Note: the PDK is modified. The flow below ran on IHP SG13G2 with a modified .lib file, in which the cells' delays, pin capacitances and power were randomly rescaled. The results are therefore not those of the original IHP SG13G2. The other PDK files (.lef, .gds, wire RC) are unchanged.

==> src/rtl/mem_arb_pkg.sv <==
// Shared types and constants for the 16x73 memory arbiter/sequencer.
package mem_arb_pkg;

  localparam int MEM_DEPTH  = 16;
  localparam int MEM_DATA_W = 73;

  typedef enum logic {
    REQ_A = 1'b0,
    REQ_B = 1'b1
  } req_id_e;

  typedef enum logic {
    ST_INIT = 1'b0,
    ST_RUN  = 1'b1
  } arb_state_e;

  typedef struct packed {
    logic    valid;
    req_id_e id;
  } tag_t;

endpackage

==> src/rtl/mem_arb_rr2.sv <==
// Two-way round-robin grant; the priority pointer moves only on an accepted grant.
module mem_arb_rr2
  import mem_arb_pkg::*;
(
  input  logic clk,
  input  logic rst_n,
  input  logic en,
  input  logic a_valid,
  input  logic b_valid,
  output logic a_gnt,
  output logic b_gnt
);

  req_id_e prio_r;

  // grant selection: single requester wins outright, conflicts go to prio_r
  always_comb begin
    a_gnt = 1'b0;
    b_gnt = 1'b0;
    if (en) begin
      if (a_valid && b_valid) begin
        if (prio_r == REQ_A) begin
          a_gnt = 1'b1;
        end else begin
          b_gnt = 1'b1;
        end
      end else begin
        a_gnt = a_valid;
        b_gnt = b_valid;
      end
    end else begin
      a_gnt = 1'b0;
      b_gnt = 1'b0;
    end
  end

  // pointer hands priority to the requester not granted last
  always_ff @(posedge clk or negedge rst_n) begin
    if (!rst_n) begin
      prio_r <= REQ_A;
    end else if (a_gnt) begin
      prio_r <= REQ_B;
    end else if (b_gnt) begin
      prio_r <= REQ_A;
    end else begin
      prio_r <= prio_r;
    end
  end

endmodule

==> src/rtl/mem_16x73_arb.sv <==
// Two-requester arbiter/sequencer for the 16x73 memory macro (2-clock read latency).
// Optional power-up zero fill of the macro is enabled by defining MEM_16X73_ARB_INIT_EN.
module mem_16x73_arb
  import mem_arb_pkg::*;
#(
  parameter int ADDR_W = 4,
  parameter int DATA_W = MEM_DATA_W,
  parameter int RD_LAT = 2
) (
  input  logic              clk,
  input  logic              rst_n,
  input  logic              a_req_valid,
  output logic              a_req_ready,
  input  logic              a_req_wr,
  input  logic [ADDR_W-1:0] a_req_addr,
  input  logic [DATA_W-1:0] a_req_wdata,
  output logic              a_rsp_valid,
  output logic [DATA_W-1:0] a_rsp_data,
  input  logic              b_req_valid,
  output logic              b_req_ready,
  input  logic              b_req_wr,
  input  logic [ADDR_W-1:0] b_req_addr,
  input  logic [DATA_W-1:0] b_req_wdata,
  output logic              b_rsp_valid,
  output logic [DATA_W-1:0] b_rsp_data,
  output logic              mem_wr_en,
  output logic [ADDR_W-1:0] mem_wr_addr,
  output logic [DATA_W-1:0] mem_wr_data,
  output logic              mem_rd_en,
  output logic [ADDR_W-1:0] mem_rd_addr,
  input  logic [DATA_W-1:0] mem_rd_data,
  output logic              busy
);

  arb_state_e        state_r;
  arb_state_e        state_nxt_s;
  logic              init_s;
  logic              en_s;
  logic              gnt_a_s;
  logic              gnt_b_s;
  logic              acc_s;
  logic              sel_wr_s;
  logic [ADDR_W-1:0] sel_addr_s;
  logic [DATA_W-1:0] sel_wdata_s;
  req_id_e           sel_id_s;
  tag_t              tag_r [RD_LAT+1];
  logic              rd_pend_s;
  logic              hit_a_s;
  logic              hit_b_s;

`ifdef MEM_16X73_ARB_INIT_EN
  logic [ADDR_W-1:0] init_cnt_r;

  // zero-fill address counter, advances only while in INIT
  always_ff @(posedge clk or negedge rst_n) begin
    if (!rst_n) begin
      init_cnt_r <= {ADDR_W{1'b0}};
    end else if (init_s) begin
      init_cnt_r <= init_cnt_r + {{(ADDR_W-1){1'b0}}, 1'b1};
    end else begin
      init_cnt_r <= init_cnt_r;
    end
  end

  assign init_s = (state_r == ST_INIT);
`else
  assign init_s = 1'b0;
`endif

  // state register
  always_ff @(posedge clk or negedge rst_n) begin
    if (!rst_n) begin
`ifdef MEM_16X73_ARB_INIT_EN
      state_r <= ST_INIT;
`else
      state_r <= ST_RUN;
`endif
    end else begin
      state_r <= state_nxt_s;
    end
  end

  // next state: INIT leaves after the last fill address
  always_comb begin
    state_nxt_s = state_r;
    case (state_r)
      ST_INIT: begin
`ifdef MEM_16X73_ARB_INIT_EN
        if (init_cnt_r == {ADDR_W{1'b1}}) begin
          state_nxt_s = ST_RUN;
        end else begin
          state_nxt_s = ST_INIT;
        end
`else
        state_nxt_s = ST_RUN;
`endif
      end
      ST_RUN:  state_nxt_s = ST_RUN;
      default: state_nxt_s = ST_RUN;
    endcase
  end

  // rst_n in the enable keeps ready low while reset is held
  assign en_s = (state_r == ST_RUN) & rst_n;

  mem_arb_rr2 u_rr2 (
    .clk     (clk),
    .rst_n   (rst_n),
    .en      (en_s),
    .a_valid (a_req_valid),
    .b_valid (b_req_valid),
    .a_gnt   (gnt_a_s),
    .b_gnt   (gnt_b_s)
  );

  assign a_req_ready = gnt_a_s;
  assign b_req_ready = gnt_b_s;
  assign acc_s       = gnt_a_s | gnt_b_s;

  // payload of the granted requester
  always_comb begin
    sel_wr_s    = 1'b0;
    sel_addr_s  = {ADDR_W{1'b0}};
    sel_wdata_s = {DATA_W{1'b0}};
    sel_id_s    = REQ_A;
    if (gnt_b_s) begin
      sel_wr_s    = b_req_wr;
      sel_addr_s  = b_req_addr;
      sel_wdata_s = b_req_wdata;
      sel_id_s    = REQ_B;
    end else begin
      sel_wr_s    = a_req_wr;
      sel_addr_s  = a_req_addr;
      sel_wdata_s = a_req_wdata;
      sel_id_s    = REQ_A;
    end
  end

  // macro port registers; addresses and data hold on idle cycles
  always_ff @(posedge clk or negedge rst_n) begin
    if (!rst_n) begin
      mem_wr_en   <= 1'b0;
      mem_wr_addr <= {ADDR_W{1'b0}};
      mem_wr_data <= {DATA_W{1'b0}};
      mem_rd_en   <= 1'b0;
      mem_rd_addr <= {ADDR_W{1'b0}};
    end
`ifdef MEM_16X73_ARB_INIT_EN
    else if (init_s) begin
      mem_wr_en   <= 1'b1;
      mem_wr_addr <= init_cnt_r;
      mem_wr_data <= {DATA_W{1'b0}};
      mem_rd_en   <= 1'b0;
      mem_rd_addr <= mem_rd_addr;
    end
`endif
    else begin
      mem_wr_en <= acc_s & sel_wr_s;
      mem_rd_en <= acc_s & ~sel_wr_s;
      if (acc_s && sel_wr_s) begin
        mem_wr_addr <= sel_addr_s;
        mem_wr_data <= sel_wdata_s;
      end else begin
        mem_wr_addr <= mem_wr_addr;
        mem_wr_data <= mem_wr_data;
      end
      if (acc_s && !sel_wr_s) begin
        mem_rd_addr <= sel_addr_s;
      end else begin
        mem_rd_addr <= mem_rd_addr;
      end
    end
  end

  // read tag pipeline: stage 0 lines up with mem_rd_en, last stage with mem_rd_data
  always_ff @(posedge clk or negedge rst_n) begin
    if (!rst_n) begin
      for (int i = 0; i <= RD_LAT; i++) begin
        tag_r[i] <= '{valid: 1'b0, id: REQ_A};
      end
    end else begin
      tag_r[0] <= '{valid: (acc_s & ~sel_wr_s), id: sel_id_s};
      for (int i = 1; i <= RD_LAT; i++) begin
        tag_r[i] <= tag_r[i-1];
      end
    end
  end

  // any read still travelling through the macro
  always_comb begin
    rd_pend_s = 1'b0;
    for (int i = 0; i <= RD_LAT; i++) begin
      rd_pend_s = rd_pend_s | tag_r[i].valid;
    end
  end

  assign busy    = rst_n & (init_s | rd_pend_s);
  assign hit_a_s = tag_r[RD_LAT].valid & (tag_r[RD_LAT].id == REQ_A);
  assign hit_b_s = tag_r[RD_LAT].valid & (tag_r[RD_LAT].id == REQ_B);

  // response capture and steering; the other requester's data holds
  always_ff @(posedge clk or negedge rst_n) begin
    if (!rst_n) begin
      a_rsp_valid <= 1'b0;
      a_rsp_data  <= {DATA_W{1'b0}};
      b_rsp_valid <= 1'b0;
      b_rsp_data  <= {DATA_W{1'b0}};
    end else begin
      a_rsp_valid <= hit_a_s;
      b_rsp_valid <= hit_b_s;
      if (hit_a_s) begin
        a_rsp_data <= mem_rd_data;
      end else begin
        a_rsp_data <= a_rsp_data;
      end
      if (hit_b_s) begin
        b_rsp_data <= mem_rd_data;
      end else begin
        b_rsp_data <= b_rsp_data;
      end
    end
  end

endmodule

==> config.mk <==
export PLATFORM = ihp-sg13g2
export DESIGN_NAME = mem_16x73_arb
export DESIGN_NICKNAME = d
export VERILOG_FILES = /design/src/rtl/mem_arb_pkg.sv /design/src/rtl/mem_arb_rr2.sv /design/src/rtl/mem_16x73_arb.sv
export SDC_FILE = /design/constraint.sdc
export NUM_CORES = 1
export LEC_CHECK = 0
export BUFFER_PORTS_ARGS = -buffer_cell sg13g2_buf_4
export CAP_MARGIN = 20
export CORE_ASPECT_RATIO = 0.8
export CORE_MARGIN = 25
export CORE_UTILIZATION = 50
export CTS_CLUSTER_SIZE = 5
export DETAILED_ROUTE_END_ITERATION = 8
export GPL_TIMING_DRIVEN = 0
export LIB_FILES = /design/modified/sg13g2_stdcell_typ_1p20V_25C.lib
export PLACE_DENSITY_LB_ADDON = 0.12
export SETUP_SLACK_MARGIN = 0.02
export SYNTH_ARGS = -nofsm -noshare
export SYNTH_HDL_FRONTEND = slang
export SYNTH_SLANG_ARGS = --single-unit
==> constraint.sdc <==
create_clock -name clk -period 2.7 [get_ports clk]
set_input_delay 0.27 -clock clk [delete_from_list [all_inputs] [get_ports clk]]
set_output_delay 0.27 -clock clk [all_outputs]
set_load 0.05 [all_outputs]
==> ihp-sg13g2_excerpts/config.mk <==
# From ihp-sg13g2/config.mk (excerpt)
# A value set with ?= is a default, which the design's own settings replace.
export DONT_USE_CELLS += \
sg13g2_lgcp_1 \
sg13g2_sighold \
sg13g2_slgcp_1 \
sg13g2_dfrbp_2
export IO_PLACER_V ?= Metal2
export IO_PLACER_H ?= Metal3
export MIN_ROUTING_LAYER    ?= Metal2
export MAX_ROUTING_LAYER    ?= Metal5
==> ihp-sg13g2_excerpts/tech.lef <==
# From ihp-sg13g2/lef/sg13g2_tech.lef (excerpt)
LAYER Metal1
  TYPE ROUTING ;
  DIRECTION HORIZONTAL ;
  PITCH 0.42 ;
  WIDTH 0.16 ;
END Metal1
LAYER Metal2
  TYPE ROUTING ;
  DIRECTION VERTICAL ;
  PITCH 0.48 ;
  WIDTH 0.20 ;
END Metal2
LAYER Metal3
  TYPE ROUTING ;
  DIRECTION HORIZONTAL ;
  PITCH 0.42 ;
  WIDTH 0.20 ;
END Metal3
LAYER Metal4
  TYPE ROUTING ;
  DIRECTION VERTICAL ;
  PITCH 0.48 ;
  WIDTH 0.20 ;
END Metal4
LAYER Metal5
  TYPE ROUTING ;
  DIRECTION HORIZONTAL ;
  PITCH 0.42 ;
  WIDTH 0.20 ;
END Metal5
# From ihp-sg13g2/lef/sg13g2_stdcell.lef (excerpt)
SITE CoreSite
  CLASS CORE ;
  SIZE 0.48 BY 3.78 ;
END CoreSite
==> ihp-sg13g2_excerpts/setRC.tcl <==
# From ihp-sg13g2/setRC.tcl (excerpt)
# Resistance in kohm and capacitance in pF, per um of wire. Final timing uses extracted values instead.
set_layer_rc -layer Metal2 -resistance 2.53519E-03 -capacitance 1.69121E-04
set_layer_rc -layer Metal3 -resistance 1.54329E-03 -capacitance 1.82832E-04
set_layer_rc -layer Metal4 -resistance 6.31424E-04 -capacitance 1.66454E-04
set_layer_rc -layer Metal5 -resistance 6.84051E-04 -capacitance 8.57431E-05
set_wire_rc -signal -resistance 2.07259E-03 -capacitance 1.73072E-04
set_wire_rc -clock -resistance 2.48603E-03 -capacitance 1.44812E-04
==> ihp-sg13g2_excerpts/modified/cells.lib <==
/* modified .lib (not the original values) */
/* Excerpt of the modified library that the flow read. Cells: for some kinds of gate, the type with
   the most total area after synthesis of run 1. Some cells of the worst setup path after synthesis
   of run 1 are included. Some of that path's arcs have their delay table, with only the index
   points near the path's slews and loads. The other tables are samples, cut to their first index
   points. Everything else is left out. */
/* /design/modified/sg13g2_stdcell_typ_1p20V_25C.lib (modified) */
library (sg13g2_stdcell_typ_1p20V_25C) {
  delay_model : table_lookup;
  capacitive_load_unit (1,pf);
  leakage_power_unit : "1pW";
  time_unit : "1ns";
  voltage_unit : "1V";
  nom_voltage : 1.2;
  power_lut_template (POWER_7x7ds1) {
    variable_1 : input_transition_time;
    variable_2 : total_output_net_capacitance;
  }
  lu_table_template (TIMING_DELAY_7x7ds1) {
    variable_1 : input_net_transition;
    variable_2 : total_output_net_capacitance;
  }
  power_lut_template (passive_POWER_7x1ds1) {
    variable_1 : input_transition_time;
  }
  cell (sg13g2_a22oi_1) {
    area : 10.8486;
    cell_leakage_power : 397.154;
    pin (Y) {
      direction : "output";
      function : "!((A1*A2)+(B1*B2))";
      timing () {
        related_pin : "A1";
        timing_sense : negative_unate;
        timing_type : combinational;
        cell_rise (TIMING_DELAY_7x7ds1) {
          index_1 ("0.0186, 0.0966, 0.174");
          index_2 ("0.001, 0.0234");
          values ( \
            "0.0848982, 0.291314", \
            "0.128784, 0.343604", \
            "0.154881, 0.387129" \
          );
        }
      }
    }
    pin (A1) {
      direction : "input";
      capacitance : 0.00387951;
    }
    pin (A2) {
      direction : "input";
      capacitance : 0.00386961;
    }
    pin (B1) {
      direction : "input";
      capacitance : 0.00379734;
    }
    pin (B2) {
      direction : "input";
      capacitance : 0.00376924;
    }
  }
  cell (sg13g2_and2_1) {
    area : 9.072;
    cell_leakage_power : 189.902;
    pin (X) {
      direction : "output";
      function : "(A*B)";
    }
    pin (A) {
      direction : "input";
      capacitance : 0.00266969;
    }
    pin (B) {
      direction : "input";
      capacitance : 0.00266293;
    }
  }
  cell (sg13g2_and3_1) {
    area : 12.7008;
    pin (X) {
      direction : "output";
      function : "(A*B*C)";
      timing () {
        related_pin : "C";
        timing_sense : positive_unate;
        timing_type : combinational;
        cell_rise (TIMING_DELAY_7x7ds1) {
          index_1 ("0.0186, 0.0966");
          index_2 ("0.001, 0.0234");
          values ( \
            "0.114292, 0.19794", \
            "0.14652, 0.230892" \
          );
        }
      }
    }
    pin (A) {
      direction : "input";
      capacitance : 0.00266251;
    }
    pin (B) {
      direction : "input";
      capacitance : 0.00264013;
    }
    pin (C) {
      direction : "input";
      capacitance : 0.0026486;
    }
  }
  cell (sg13g2_buf_4) {
    area : 14.5152;
    pin (X) {
      direction : "output";
      function : "A";
      timing () {
        related_pin : "A";
        timing_sense : positive_unate;
        timing_type : combinational;
        cell_rise (TIMING_DELAY_7x7ds1) {
          index_1 ("0.0186, 0.0966");
          index_2 ("0.001, 0.0936");
          values ( \
            "0.0970819, 0.200667", \
            "0.15421, 0.259415" \
          );
        }
      }
    }
    pin (A) {
      direction : "input";
      capacitance : 0.00325789;
    }
  }
  cell (sg13g2_buf_8) {
    area : 23.5872;
    cell_leakage_power : 1142.94;
    pin (X) {
      direction : "output";
      function : "A";
      internal_power () {
        related_pin : "A";
        rise_power (POWER_7x7ds1) {
          index_1 ("0.0186, 0.0966, 0.174");
          index_2 ("0.001, 0.1872");
          values ( \
            "0.0409657, 0.0456509", \
            "0.0401587, 0.0434007", \
            "0.040663, 0.0427221" \
          );
        }
      }
    }
    pin (A) {
      direction : "input";
      capacitance : 0.00753789;
    }
  }
  cell (sg13g2_dfrbpq_1) {
    area : 48.9888;
    cell_leakage_power : 1179.29;
    pin (Q) {
      direction : "output";
      function : "IQ";
      timing () {
        related_pin : "CLK";
        timing_sense : non_unate;
        timing_type : rising_edge;
        cell_rise (TIMING_DELAY_7x7ds1) {
          index_1 ("0.0186, 0.0966");
          index_2 ("0.001, 0.0234");
          values ( \
            "0.232905, 0.330118", \
            "0.288886, 0.386956" \
          );
        }
      }
    }
    pin (CLK) {
      direction : "input";
      capacitance : 0.00240962;
      internal_power () {
        rise_power (passive_POWER_7x1ds1) {
          index_1 ("0.0186, 0.0966");
          values ( \
            "0.0082851, 0.00799537" \
          );
        }
      }
    }
    pin (D) {
      direction : "input";
      capacitance : 0.00123507;
    }
    pin (RESET_B) {
      direction : "input";
      capacitance : 0.00442539;
    }
    ff (IQ,IQN) {
      clear : "RESET_B'";
      clocked_on : "CLK";
      next_state : "D";
    }
  }
  cell (sg13g2_inv_2) {
    area : 7.2576;
    cell_leakage_power : 267.027;
    pin (Y) {
      direction : "output";
      function : "!(A)";
      timing () {
        related_pin : "A";
        timing_sense : negative_unate;
        timing_type : combinational;
        cell_rise (TIMING_DELAY_7x7ds1) {
          index_1 ("0.0186, 0.0966");
          index_2 ("0.001, 0.0468");
          values ( \
            "0.0282532, 0.133197", \
            "0.0531883, 0.200211" \
          );
        }
      }
    }
    pin (A) {
      direction : "input";
      capacitance : 0.00612887;
    }
  }
  cell (sg13g2_mux2_1) {
    area : 18.144;
    cell_leakage_power : 623.238;
    pin (X) {
      direction : "output";
      function : "(!S*A0)+(S*A1)";
      timing () {
        related_pin : "A0";
        timing_sense : positive_unate;
        timing_type : combinational;
        cell_fall (TIMING_DELAY_7x7ds1) {
          index_1 ("0.0186, 0.0966");
          index_2 ("0.001, 0.0234");
          values ( \
            "0.093298, 0.164751", \
            "0.123632, 0.196132" \
          );
        }
      }
      internal_power () {
        related_pin : "S";
        rise_power (POWER_7x7ds1) {
          index_1 ("0.0186, 0.0966, 0.174");
          index_2 ("0.001, 0.0234, 0.039");
          values ( \
            "0.00689835, 0.0071876, 0.0072085", \
            "0.00682893, 0.00710351, 0.0071479", \
            "0.00680521, 0.00702599, 0.00707281" \
          );
        }
      }
    }
    pin (A0) {
      direction : "input";
      capacitance : 0.00333666;
    }
    pin (A1) {
      direction : "input";
      capacitance : 0.00346153;
    }
    pin (S) {
      direction : "input";
      capacitance : 0.00606037;
    }
  }
  cell (sg13g2_nand2b_1) {
    area : 9.072;
    cell_leakage_power : 299.68;
    pin (Y) {
      direction : "output";
      function : "!(!A_N*B)";
      timing () {
        related_pin : "A_N";
        timing_sense : positive_unate;
        timing_type : combinational;
        cell_rise (TIMING_DELAY_7x7ds1) {
          index_1 ("0.0186, 0.0966, 0.174");
          index_2 ("0.001, 0.0234, 0.039");
          values ( \
            "0.0588616, 0.132846, 0.182025", \
            "0.0965484, 0.171178, 0.220568", \
            "0.120317, 0.195629, 0.244941" \
          );
        }
      }
    }
    pin (A_N) {
      direction : "input";
      capacitance : 0.00217491;
    }
    pin (B) {
      direction : "input";
      capacitance : 0.00293461;
    }
  }
  cell (sg13g2_nor2b_1) {
    area : 9.072;
    cell_leakage_power : 345.184;
    pin (Y) {
      direction : "output";
      function : "!(A+!B_N)";
      timing () {
        related_pin : "A";
        timing_sense : negative_unate;
        timing_type : combinational;
        cell_rise (TIMING_DELAY_7x7ds1) {
          index_1 ("0.0186, 0.0966, 0.174");
          index_2 ("0.001, 0.0234");
          values ( \
            "0.0363817, 0.173131", \
            "0.0600017, 0.209461", \
            "0.0727348, 0.243906" \
          );
        }
      }
    }
    pin (A) {
      direction : "input";
      capacitance : 0.00266037;
    }
    pin (B_N) {
      direction : "input";
      capacitance : 0.002062;
    }
  }
}
(results with the modified .lib)
== Use of the excerpt's cells after synthesis of run 1 ==
Instances and area
  dfrbpq_1: number 237, area 11610.3 sq um
  mux2_1: number 304, area 5515.8 sq um
  buf_8: number 9, area 212.3 sq um
  buf_4: number 7, area 101.6 sq um
  nor2b_1: number 5, area 45.4 sq um
  and2_1: number 4, area 36.3 sq um
  a22oi_1: number 2, area 21.7 sq um
  inv_2: number 2, area 14.5 sq um
  and3_1: number 1, area 12.7 sq um
  nand2b_1: number 1, area 9.1 sq um
  types not in the excerpt (9): number 28, area 342.9 sq um
  all cells: number 600, area 17922.6 sq um

== Worst setup path after synthesis of run 1, arc by arc ==
No wires, ideal clock.
Launch
  path kind: register to register
  clock arrival at the launching flip-flop: 0.0000 ns
Arcs
  dfrbpq_1: timing arc CLK -> Q, edges rise -> rise, slew at the input 0.0000 ns, load capacitance 0.0166 pF, cell delay 0.2872 ns
  nand2b_1: timing arc A_N -> Y, edges rise -> rise, slew at the input 0.1149 ns, load capacitance 0.0054 pF, cell delay 0.1170 ns
  and3_1: timing arc C -> X, edges rise -> rise, slew at the input 0.0426 ns, load capacitance 0.0034 pF, cell delay 0.1332 ns
  buf_4: timing arc A -> X, edges rise -> rise, slew at the input 0.0378 ns, load capacitance 0.0246 pF, cell delay 0.1377 ns
  buf_8: timing arc A -> X, edges rise -> rise, slew at the input 0.0579 ns, load capacitance 0.0642 pF, cell delay 0.1368 ns
  buf_8: timing arc A -> X, edges rise -> rise, slew at the input 0.0635 ns, load capacitance 0.1063 pF, cell delay 0.1633 ns
  mux2_1: timing arc S -> X, edges rise -> fall, slew at the input 0.0911 ns, load capacitance 0.0033 pF, cell delay 0.1693 ns
  mux2_1: timing arc A0 -> X, edges fall -> fall, slew at the input 0.0342 ns, load capacitance 0.0012 pF, cell delay 0.1001 ns
End of the path
  arrival time: 1.2446 ns
  data required time: 2.5150 ns
  slack: 1.2703 ns

(results with the modified .lib)
==> results of run 1 <==
==> placed cells by master, fill, tap and decap left out, types with 2 or more instances in the layout <==
cell type and n:
sg13g2_buf_1 78, sg13g2_buf_2 10, sg13g2_buf_8 20, sg13g2_buf_4 475
sg13g2_nor2b_1 5, sg13g2_inv_1 2, sg13g2_and2_1 4, sg13g2_a22oi_1 2
sg13g2_dfrbpq_1 237, sg13g2_mux2_1 304, sg13g2_buf_16 51, sg13g2_inv_2 2
==> routing by layer <==
| metal | share of wire [%] | wire, µm |
|---|---|---|
| Metal5 | 0 | 0 |
| Metal4 | 1.3 | 663 |
| Metal3 | 45 | 22550 |
| Metal2 | 54 | 26830 |
==> sequential cells by signal, summed over array words and instances (netlist names) <==
name / count
mem_wr_addr: 4
mem_wr_en: 1
mem_wr_data: 73
mem_rd_addr: 4
a_rsp_data: 73
a_rsp_valid: 1
b_rsp_valid: 1
tag_r: 6
b_rsp_data: 73
u_rr2.prio_r: 1
==> metrics by stage <==
step | utilization, % | total power, mW | worst slack (ns)
after floorplan | - | 7.135 | 1.270
after global placement | 70.28 | 9.071 | -0.9340
after detailed placement | 71.85 | 9.143 | -1.198
after CTS | 78.74 | 13.40 | 0.1923
after global routing | 78.75 | 13.72 | 0.1556
final | 78.75 | 13.34 | 0.2843
==> layout make-up <==
cell class / instances / area, µm² / area share [%]
sequential: 237 / 11610 / 41.97
timing repair buffer: 539 / 7327 / 26.49
multi-input combinational: 322 / 5690 / 20.57
inverter: 4 / 25.40 / 0.09183
clock buffer: 58 / 2413 / 8.724
buffer: 37 / 596.9 / 2.158
==> worst max-delay path, stage by stage <==
cell and delay [ns]:
sg13g2_buf_4 0.15, sg13g2_buf_4 0.21, sg13g2_buf_4 0.15, sg13g2_buf_1 0.20
sg13g2_and3_1 0.19, sg13g2_buf_4 0.16, sg13g2_buf_8 0.13, sg13g2_buf_4 0.20
sg13g2_buf_8 0.16, sg13g2_buf_8 0.13, sg13g2_buf_4 0.18
==> power groups by stage <==
stage / Combinational [mW] / Clock [mW] / Sequential [mW]
2_1_floorplan: 0.620 / 0 / 6.52
3_3_place_gp: 4.13 / 0 / 4.94
3_5_place_dp: 4.20 / 0 / 4.94
4_1_cts: 4.22 / 4.25 / 4.94
5_1_grt: 4.33 / 4.38 / 5.00
6_report: 4.18 / 4.23 / 4.93
==> synthesized netlist by cell type (all sizes together) <==
cell type / n
mux2: 304
dfrbpq: 237
buf: 37
nor2b: 5
and2: 4
inv: 4
a21oi: 2
a22oi: 2
and3: 1
nand2: 1
nand2b: 1
nand3: 1
nor3: 1
==> worst max-delay path by stage <==
| stage | startpoint | end | slack (ns) | depth (start not counted) |
|---|---|---|---|---|
| after floorplan | u_rr2.prio_r$_DFFE_PN0P_ | mem_wr_data[63]$_DFFE_PN0P_ | 1.27 | 7 |
| after global placement | rst_n | b_req_ready | -0.93 | 7 |
| after detailed placement | rst_n | b_req_ready | -1.20 | 14 |
| after CTS | u_rr2.prio_r$_DFFE_PN0P_ | mem_wr_data[59]$_DFFE_PN0P_ | 0.19 | 9 |
| after global routing | rst_n | b_req_ready | 0.16 | 11 |
| final | rst_n | b_req_ready | 0.28 | 11 |
==> cells by family after synthesis <==
family / synth area share [%]
AO/OA/AOI/OAI: 0.2527
buffers and inverters: 3.472
flip-flops: 64.78
multiplexers: 30.78
AND/OR/NAND/NOR: 0.7188
==> what timing repair did <==
action | CTS | global route
endpoints found under the setup margin | 25 | 8
hold buffers | 0 | 0
resized for setup | 7 | 1
==> results.txt, run 1 <==
The wire-length estimate of the detail-placed layout is 40920 µm. In this run the critical register-to-register path is launched from u_rr2.prio_r$_DFFE_PN0P_. Path type of the worst min-delay path: input port to flip-flop. The synthesized design spends more area on one cell type than any other, namely sg13g2_dfrbpq_1.

Buffer type at the clock tree root: sg13g2_buf_8. The die is 219.3 µm tall. Global routing finished with a remaining overflow of 0.

The post-route clock skew is 0.008101 ns, and the max-cap violation count is 0. At the pin with the least slew margin, the transition time is 0.4228 ns. Ranked by total cell area, the synthesized netlist is headed by sg13g2_dfrbpq_1 65%, sg13g2_mux2_1 31%, sg13g2_buf_8 1.2%, sg13g2_buf_16 0.76%, sg13g2_buf_4 0.57%. The tools report the arrival time at the worst endpoint as 2.15 ns.

The number of nets in the layout is 1431. The worst-case hold slack was 0.05924 ns; the number of cells on the worst reg-to-reg path was 9. The logs give 25240 µm² for the standard cell area after detailed placement and 2.43 ns for the data required time of the critical path.

Setup repair after global routing left no endpoint under its margin. The post-route netlist has 46.70% of its cells at a drive strength greater than 1. The logs give 0.44 ns for the source-to-sink clock delay at the later pin of the worst-skew pair and 36.9% for the fraction of power consumed by sequential logic. In this run the horizontal extent of the chip is 261.7 µm. The flow ran to the end, and the final reports show no timing, DRC or antenna violations. The number of routed nets with antenna violations came out at 0. The synthesized netlist occupies a cell area of 17920 µm². In the routed design, unresolved DRC markers number 0. For the count of placed standard cells including taps, the log shows 1142.

Across the VDD grid, the largest voltage drop is 4733 µV. The critical path startpoint category was an input port. Once layout is complete, the cells apart from fillers number 1197. In this run the register-to-register setup slack is 0.43 ns.

The fraction of the cycle the final worst path needs was 89.47%; the number of buffers added on ports was 466. The wire length of the first global-routing pass is 69490 µm. The worst pin sits at a relative slew slack of 83.14%. The layout filler cell count is 1208, and the core area is 35130 µm². Along the worst path, the maximum fanout reaches 8. The instance count along the most critical hold path was 2; the cell count after synthesis was 600.

From synthesis to final layout, the design area changed by 54.34%. The post-detailed-route wirelength per cell is 41.81 µm, and the clock-pin slew of the registers on the worst-case setup and hold paths is 0.03 ns. The analysis attributes to net switching a power of 3.948 mW.

For this run, the top clock speed supported by timing is 414.0 MHz. The tools report the number of max-fanout violations in the final report as 0. Number of synthesized register bits: 237. Global routing consumed, on the Metal4 layer, 0.1664% of the routing resources. The finished cells cover 27660 µm². In this run the power density over the cells is 482.4 nW/µm². The number of antenna diodes in the final layout is 0. The critical register-to-register path endpoint is mem_wr_data[59]$_DFFE_PN0P_.

The logs give 0 for the hold violation total from the final report and 6913 for the detailed-route via count. Net switching is 29.59% of the power. For the finished layout, the period the worst path requires is 2.416 ns.

The tools report the count of final max-slew check failures as 0. The via count of the first global-routing pass is 7755. For the number of antenna violations at the first check in global routing, the log shows 0. The total number of yosys warnings was 1; the die area was 57400 µm². For this configuration, the core starts out at a cell density of 51.02%. Detail-routed via count per cell: 5.775. Tap insertion was completed with 0 tapcells. In this run, the number of DRC markers left after iteration 0 of detailed routing was 263. The design internal power is 9.394 mW, and the final RePlAce weighted congestion is 0.6323. The number of buffers created by CTS is 57, and the final-layout setup total negative slack is 0 ns. The longest clock path from root to sink contains 3 buffers. The sequential share of the synthesized area came out at 64.78%. The tools report the number of buffers added for setup after CTS as 0. In this run, distinct cell masters in the synthesized netlist total 19.

Entering global routing, the biggest net connects 9 pins. The top-level I/O count was 467. In this run the most used layer during global routing was Metal2. For this design, the sink count on the clock tree is 237.

Before antenna repair, the detailed router went through 4 iterations. For hold timing, the worst endpoint is b_rsp_data[54]$_DFFE_PN0P_. Summed over its instances, the top area cell type makes up 64.78% of the synthesized netlist area.

Setup violations remaining at the end of the flow were counted as 0. The logs give 31.7% for the clock power share and 44 for the floorplan row count. TritonCTS built the clock tree.

The mean instance size in the synthesized netlist was 29.87 µm²; the Metal2 usage was 27.47%. For this design the static power due to leakage is 1634 nW. For this run, the total global-route usage over all layers was measured as 11.20%. Global routing consumed, on the Metal3 layer, 18.18% of the routing resources. The source of the worst hold timing path is mem_rd_data[54]. The H-tree depth came out at 3. The power share of the combinational group was 31.4%; the final wirelength was 50040 µm. The worst setup path is captured at a primary output. Type of the setup path with the least slack: input port to primary output. Counting every net in the synthesized netlist gives 833.
Note: power is estimated with default switching activity, not from simulation.
==> run 2, diff against run 1 <==
- CORE_UTILIZATION: 50 -> 44
- clock period: 2.7 -> 2.1 ns (I/O delays scaled with it)
(results with the modified .lib)
==> run 2 against run 1 <==
Compared with the run above:
- clock skew up 0.0047 ns
- first-iteration DRC count decreased by 0.38%
- global-route usage decreased by 0.74 points
- combinational power up 32%
- largest power group unchanged
- cell count rose by 6.3%
- worst hold slack worse by 0.0029 ns
- worst setup slack lost 0.10 ns
- utilization down 6.4 points
- non-clock buffer count grew 75
==> results.txt, run 2 (same netlist as run 1, synthesis figures left out) <==
The leakage power total is 2168 nW (+33%). The H-tree depth was 3 (unchanged); the final worst-path setup slack was 0.1810 ns (-0.1032 ns). TritonCTS built the clock tree. The fraction of the cycle the final worst path needs is 91.38%. The number of cells in the finished layout apart from fillers is 1272 (+6.3%).

In the layout the commonest cells are 475 x sg13g2_buf_4, 304 x sg13g2_mux2_1, 236 x sg13g2_dfrbpq_1, 73 x sg13g2_dlygate4sd3_1, 69 x sg13g2_buf_1. The logs give 41640 µm (+1.8%) for the estimated wirelength of the detail-placed design and 1.71 ns (-0.44 ns) for the arrival time at the worst endpoint. The largest fanout of any net on the critical path is 8 (unchanged). The maximum ir drop on the vdd rail came out at 7307 µV (+54%). For the count of final max-slew check failures, the log shows 0 (unchanged). Among all stages on the critical path, the largest delay is contributed by sg13g2_dfrbpq_2.

The number of antenna violations at the first check in global routing was 0 (unchanged). The tools report the final wirelength as 51370 µm (+2.7%). For the final RePlAce weighted congestion, the log shows 0.6297 (-0.41%). The endpoint class of the critical path is a primary output.

In this run the worst setup path terminates at b_req_ready. Leaving out fill and tap cells, the most frequent cell in the layout is sg13g2_buf_4. The run gives 1144 (+0.18%) as the count of placed standard cells including taps. The run finished with clean final reports.

The run gives 47 (+6.8%) as the floorplan row count. The worst setup path is launched from a flip-flop. The number of routed nets with antenna violations was 0 (unchanged); the number of buffers added for setup after CTS was 0 (unchanged). The number of buffers added on ports is 466 (unchanged), and the hold violation total from the final report is 0 (unchanged). The top-level I/O count was 467 (unchanged); the data required time of the critical path was 1.89 ns (-0.54 ns). The worst register-to-register path begins at u_rr2.prio_r$_DFFE_PN0P_. The buffer levels on the longest clock path came out at 3 (unchanged). The detail-routed via count per cell works out to 5.618 (-2.7%). The tools report the buffer type at the clock tree root as sg13g2_buf_8. The via count of the first global-routing pass is 8277 (+6.7%), and the largest net degree at the start of global routing is 9 (unchanged). The critical path goes through nand2b_1, and3_1, buf_4, buf_8, buf_8, buf_8, buf_8.

Number of cells on the worst reg-to-reg path: 9 (unchanged). DRC violations left: 0 (unchanged). The worst hold path belongs to the class input port to flip-flop. For the global-route total usage across every layer, the log shows 10.46% (-0.74 points). The logs give 0 (unchanged) for the tap cell instance count and 1529 (+27%) for the layout filler cell count. The tools report the worst-case hold slack as 0.05633 ns (-0.002913 ns). In the final layout, the registers with the most flip-flops are a_rsp_data (73), b_rsp_data (73), mem_wr_data (73). Number of nets in the layout: 1506 (+5.2%).

The transition time at the pin with the least slew margin works out to 0.4247 ns (+0.001832 ns). The tools report the number of buffers created by CTS as 57 (unchanged). The die height is 230.5 µm (+5.1%), and the delay of the slowest cell on the worst path is 0.31 ns (+0.10 ns).

Setup repair after global routing left no endpoint under its margin. The power density relative to cell area came out at 596.6 nW/µm² (+24%). Core occupancy in the finished layout: 72.31% (-6.4 points).

The endpoint identified for the worst register-to-register timing path is mem_wr_data[68]$_DFFE_PN0P_. The post-detailed-route wirelength per cell works out to 40.38 µm (-3.4%). The core area was 39990 µm² (+14%). The tools report the die area as 63540 µm² (+11%). The run gives 237 (unchanged) as the number of sinks handled by clock tree synthesis.

Source-to-sink clock delay at the later pin of the worst-skew pair: 0.45 ns (about the same). The source of the critical timing path is u_rr2.prio_r$_DFFE_PN0P_. The relative slew slack is 83.06% (about the same), and the final critical delay including setup and external delays is 1.919 ns.

The logs give 521.1 MHz for the fmax and 0.20 ns (-0.23 ns) for the reg2reg setup slack. The tools report the post-layout total power as 17.25 mW (+29%). The worst setup slack after placement is -1.886 ns (-0.6874 ns), and the clock-pin slew of the registers on the worst-case setup and hold paths is 0.03 ns (about the same). The detailed-route via count came out at 7146 (+3.4%). The post-route clock skew is 0.01276 ns (+0.004660 ns), and the share of cells above drive strength 1 is 44.89% (-1.8 points). Initial core utilization: 44.81% (-6.2 points).

The number of antenna cells inserted is 0 (unchanged). The run gives 262 (-0.38%) as the number of design-rule violations left by the first detailed-router iteration. The logs give 0 (unchanged) for the number of max-fanout violations in the final report and 73280 µm (+5.4%) for the wire length of the first global-routing pass. The logs give 0 (unchanged) for the setup-violating endpoint count in the final report and 0 (unchanged) for the max-cap violation count. The aggregate global routing overflow was 0 (unchanged); the synthesis-to-finish area growth was 61.36%. The worst setup path is of the flip-flop to primary output kind. The die extent in x is 275.6 µm (+5.3%), and the number of detailed-routing iterations run before antenna repair is 4 (unchanged). In this design, the critical path's most frequently occurring cell is sg13g2_buf_8.
## run 2: where the power goes
part	switching [mW]	internal (mW)	total, mW
logic	3.18	2.31	5.50
registers	0.503	5.83	6.33
clock network	1.40	4.02	5.42
## run 2: area by class of cell
class                           count  area [µm²]  area share, %
Multi-Input combinational cell    322        5690          19.68
Buffer                             37       596.9          2.064
Sequential cell                   237       11610          40.15
Inverter                            4       25.40        0.08783
Clock buffer                       58        2413          8.344
Timing Repair Buffer              614        8582          29.68
## run 2: metal layers
| metal | up-vias | global-route usage, % | wire (µm) |
|---|---|---|---|
| Metal2 | 3393 | 25.03 | 27200 |
| Metal4 | 0 | 0.1066 | 324 |
| Metal3 | 44 | 17.44 | 23840 |
| Metal5 | - | 0 | 0 |
| Metal1 | 3709 | - | - |
## run 2: how the worst min path moves through the flow
stage                            start                  endpoint  depth (start not counted)
floorplan           tag_r[2]$_DFF_PN0_        tag_r[0]$_DFF_PN0_                          0
global placement    tag_r[2]$_DFF_PN0_        tag_r[0]$_DFF_PN0_                          0
detailed placement  tag_r[2]$_DFF_PN0_        tag_r[0]$_DFF_PN0_                          0
CTS                        a_req_valid  u_rr2.prio_r$_DFFE_PN0P_                          3
global route               a_req_valid  u_rr2.prio_r$_DFFE_PN0P_                          3
finish                     a_req_valid  u_rr2.prio_r$_DFFE_PN0P_                          3
## run 2: what timing repair did
item / CTS / global route
resized for setup: 17 / 7
hold endpoints to repair: 146 / 0
endpoints found under the setup margin: 100 / 52
hold buffers: 73 / 0
## run 2: through the flow
| stage | TNS [ns] | instance area, µm² |
|---|---|---|
| after floorplan | 0 | 17920 |
| after global placement | -230.27 | 24690 |
| after detailed placement | -98.57 | 25250 |
| after CTS | 0 | 28900 |
| after global routing | 0 | 28920 |
| final | 0 | 28920 |
## run 2: worst max-delay path: cells and delay by family (launching register included)
| family | cells | cell delay [ns] |
|---|---|---|
| DFF | 1 | 0.31 |
| and+or+nand+nor | 2 | 0.25 |
| buffers and inverters | 5 | 0.69 |
==> run 3, diff against run 2 <==
- REMOVE_ABC_BUFFERS: not set -> 1
(results with the modified .lib)
==> run 3 against run 2 <==
Compared with the run above:
- cell count decreased by 0.94%
- via count decreased by 1.2%
- maximum frequency decreased by 2.6%
- sequential share of layout area increased by 0.51 points
- critical path type is now input port to primary output
- largest cell class unchanged
- highest routed layer unchanged
==> results.txt, run 3 (same netlist as run 1, synthesis figures left out) <==
The flow ran to the end, and the final reports show no timing, DRC or antenna violations. The reg2reg setup slack was 0.14 ns (-0.06 ns). The Metal2 usage is 25.40% (+0.37 points).

The buffer levels on the longest clock path came out at 3 (unchanged). The type of the setup path with the least slack is input port to primary output. In the final layout, the registers with the most flip-flops are a_rsp_data (73), b_rsp_data (73), mem_wr_data (73). The estimated wirelength of the detail-placed design is 41080 µm (-1.3%). The setup-violating endpoint count in the final report was 0 (unchanged).

Hold violation total from the final report: 0 (unchanged). The number of cells on the critical path works out to 9 (+2). The logs give 0.6245 (-0.83%) for the final RePlAce weighted congestion and 3 (unchanged) for the H-tree depth. The arrival time at the worst endpoint is 1.76 ns (+0.05 ns), and the synthesis-to-finish area growth is 59.34%.

The clock-pin slew of the registers on the worst-case setup and hold paths works out to 0.03 ns (about the same). The source of the critical timing path was rst_n. The total buffers and inverters traversed by the critical path came out at 8 (+3). The run gives 0 (unchanged) as the max-cap violation count.

The initial core utilization was 44.81% (unchanged). The largest fanout of any net on the critical path works out to 8 (unchanged). The min-delay analysis places its worst path in the category input port to flip-flop.

Setup repair after global routing could not meet its margin everywhere. The layer flagged by global routing as most heavily used is Metal2. The run gives 237 (unchanged) as the number of sinks handled by clock tree synthesis.

The number of buffers created by CTS came out at 57 (unchanged). The run gives 0.45 ns (about the same) as the source-to-sink clock delay at the later pin of the worst-skew pair. The number of buffers added on ports was 466 (unchanged).

The fraction of the cycle the final worst path needs is 93.83% (+2.4 points). The library cell used most frequently in the layout, excluding fill and tap cells, is sg13g2_buf_4. Number of design-rule violations left by the first detailed-router iteration: 257 (-1.9%). For the multi-input logic area, the log shows 5690 µm² (unchanged). The aggregate global routing overflow was 0 (unchanged); the layout filler cell count was 1593 (+4.2%).

The die extent in x works out to 275.6 µm (unchanged). STA classifies the critical path startpoint as an input port. TritonCTS built the clock tree. Kind of cell adding the most delay to the critical path: buffers and inverters. The tap cell instance count is 0 (unchanged), and the post-route clock skew is 0.01108 ns (-0.001681 ns). The delay of the slowest cell on the worst path works out to 0.23 ns (-0.08 ns).

Post-detailed-route wirelength per cell: 40.81 µm (+1.1%). The fmax is 507.5 MHz (-2.6%), and the number of detailed-routing iterations run before antenna repair is 4 (unchanged). The final critical delay including setup and external delays was 1.970 ns (+0.05139 ns); the count of final max-slew check failures was 0 (unchanged).

In this run the critical register-to-register path is launched from tag_r[1]$_DFF_PN0_. Number of antenna violations at the first check in global routing: 0 (unchanged). The run gives 0 (unchanged) as the number of max-fanout violations in the final report. STA classifies the critical path endpoint as a primary output. The largest net degree at the start of global routing is 9 (unchanged), and the final design area excluding fillers is 28560 µm² (-1.2%).

The Metal3 usage in global routing was 17.19% (-0.25 points); the die height was 230.5 µm (unchanged). The global-route total usage across every layer was 10.48% (+0.013 points); the number of cells on the worst reg-to-reg path was 8 (-1). The logs give 0.1133% (+0.0067 points) for the Metal4 track utilization from global routing and 0 (unchanged) for the DRC violations left. The leakage power total is 2173 nW (+0.27%), and the maximum ir drop on the vdd rail is 9452 µV (+29%). The count of placed standard cells including taps came out at 1132 (-1.0%).

In the layout the commonest cells are 474 x sg13g2_buf_4, 304 x sg13g2_mux2_1, 236 x sg13g2_dfrbpq_1, 81 x sg13g2_buf_1, 73 x sg13g2_dlygate4sd3_1. Last element of the critical path: b_req_ready. The critical path goes through buf_4, buf_8, buf_4, buf_4, and3_2, buf_8, buf_4, buf_4, buf_8. The run gives 467 (unchanged) as the top-level I/O count.

The detail-routed via count per cell came out at 5.605 (-0.23%). The die area was 63540 µm² (unchanged); the via count of the first global-routing pass was 8278 (+0.012%). For the number of buffers added for setup after CTS, the log shows 0 (unchanged). The buffer type at the clock tree root was sg13g2_buf_8. The power density relative to cell area is 602.2 nW/µm² (+0.95%). The logs give 1.89 ns (about the same) for the data required time of the critical path and 1494 (-0.80%) for the number of nets in the layout. The run gives 11610 µm² (unchanged) as the sequential cell area. The final wirelength was 51420 µm (+0.11%); the share of cells above drive strength 1 was 43.49% (-1.4 points). The run gives 39990 µm² (unchanged) as the core area.

Among all stages on the critical path, the largest delay is contributed by sg13g2_and3_2. For the number of cells in the finished layout apart from fillers, the log shows 1260 (-0.94%). The standard cell area after detailed placement was 24840 µm² (-1.6%); the relative slew slack was 80.45% (-2.6 points). The detailed-route via count is 7062 (-1.2%), and the number of antenna cells inserted is 0 (unchanged). The endpoint identified for the worst register-to-register timing path is b_rsp_data[64]$_DFFE_PN0P_.

The floorplan row count was 47 (unchanged); the transition time at the pin with the least slew margin was 0.4902 ns (+0.06557 ns). The cell that appears most often on the critical path is sg13g2_buf_4. The number of routed nets with antenna violations is 0 (unchanged), and the wire length of the first global-routing pass is 73070 µm (-0.29%).
-- run 3: cell count changes in the layout (fill, tap and decap cells not counted) --
cell / previous run / this run
sg13g2_buf_16: 51 / 48
sg13g2_buf_4: 475 / 474
sg13g2_buf_1: 69 / 81
sg13g2_and3_1: 1 / 0
sg13g2_buf_2: 19 / 7
sg13g2_and3_2: 0 / 1
sg13g2_buf_8: 22 / 14
-- run 3: power breakdown --
part           switching, mW  internal (mW)
clock network           1.41           4.02
registers              0.506           5.83
logic                   3.17           2.26
total                   5.08           12.1
-- run 3: worst min path at each step --
stage                             from                        to  cells after the start
floorplan           tag_r[2]$_DFF_PN0_        tag_r[0]$_DFF_PN0_                      0
global placement    tag_r[2]$_DFF_PN0_        tag_r[0]$_DFF_PN0_                      0
detailed placement  tag_r[2]$_DFF_PN0_        tag_r[0]$_DFF_PN0_                      0
CTS                        a_req_valid  u_rr2.prio_r$_DFFE_PN0P_                      3
global route               a_req_valid  u_rr2.prio_r$_DFFE_PN0P_                      3
finish                     a_req_valid  u_rr2.prio_r$_DFFE_PN0P_                      3
-- run 3: what timing repair did --
action | CTS | global route
pin swaps | 0 | 0
hold endpoints to repair | 143 | 0
cloned | 0 | 0
hold buffers | 73 | 0
setup endpoints to repair | 108 | 68
resized for setup | 26 | 11
-- run 3: worst reg2reg max path: stages, from the launching register on --
cell and delay, ns:
sg13g2_dfrbpq_1 0.28, sg13g2_nand2_1 0.07, sg13g2_buf_1 0.18, sg13g2_buf_4 0.23
sg13g2_buf_4 0.21, sg13g2_inv_2 0.06, sg13g2_buf_1 0.26, sg13g2_buf_4 0.30
sg13g2_mux2_1 0.19
-- run 3: cell type report --
cell class,instances,share of cell area (%)
multi-input cells,322,19.92
clock buffers,58,8.450
inverters,4,0.08895
repair buffers,639,30.88
flip-flops and latches,237,40.66
-- run 3: through the flow --
stage               util (%)  TNS (ns)  hold WS (ns)  total power [mW]  worst slack, ns
detailed placement     62.10   -120.15        0.2812             11.70           -1.767
finish                 71.41         0       0.06581             17.20           0.1296
global placement       60.23   -971.98        0.2782             11.92           -6.521
floorplan                  -   -443.42        0.2761             9.319           -3.624
global route           71.41         0       0.03794             17.75         0.007592
CTS                    71.30         0       0.03532             17.24          0.02986
-- run 3: routing by layer --
metal	wire length (µm)	vias to the layer above
Metal3	23310	57
Metal2	27730	3318
Metal4	388	0
Metal5	0	-
Metal1	-	3687
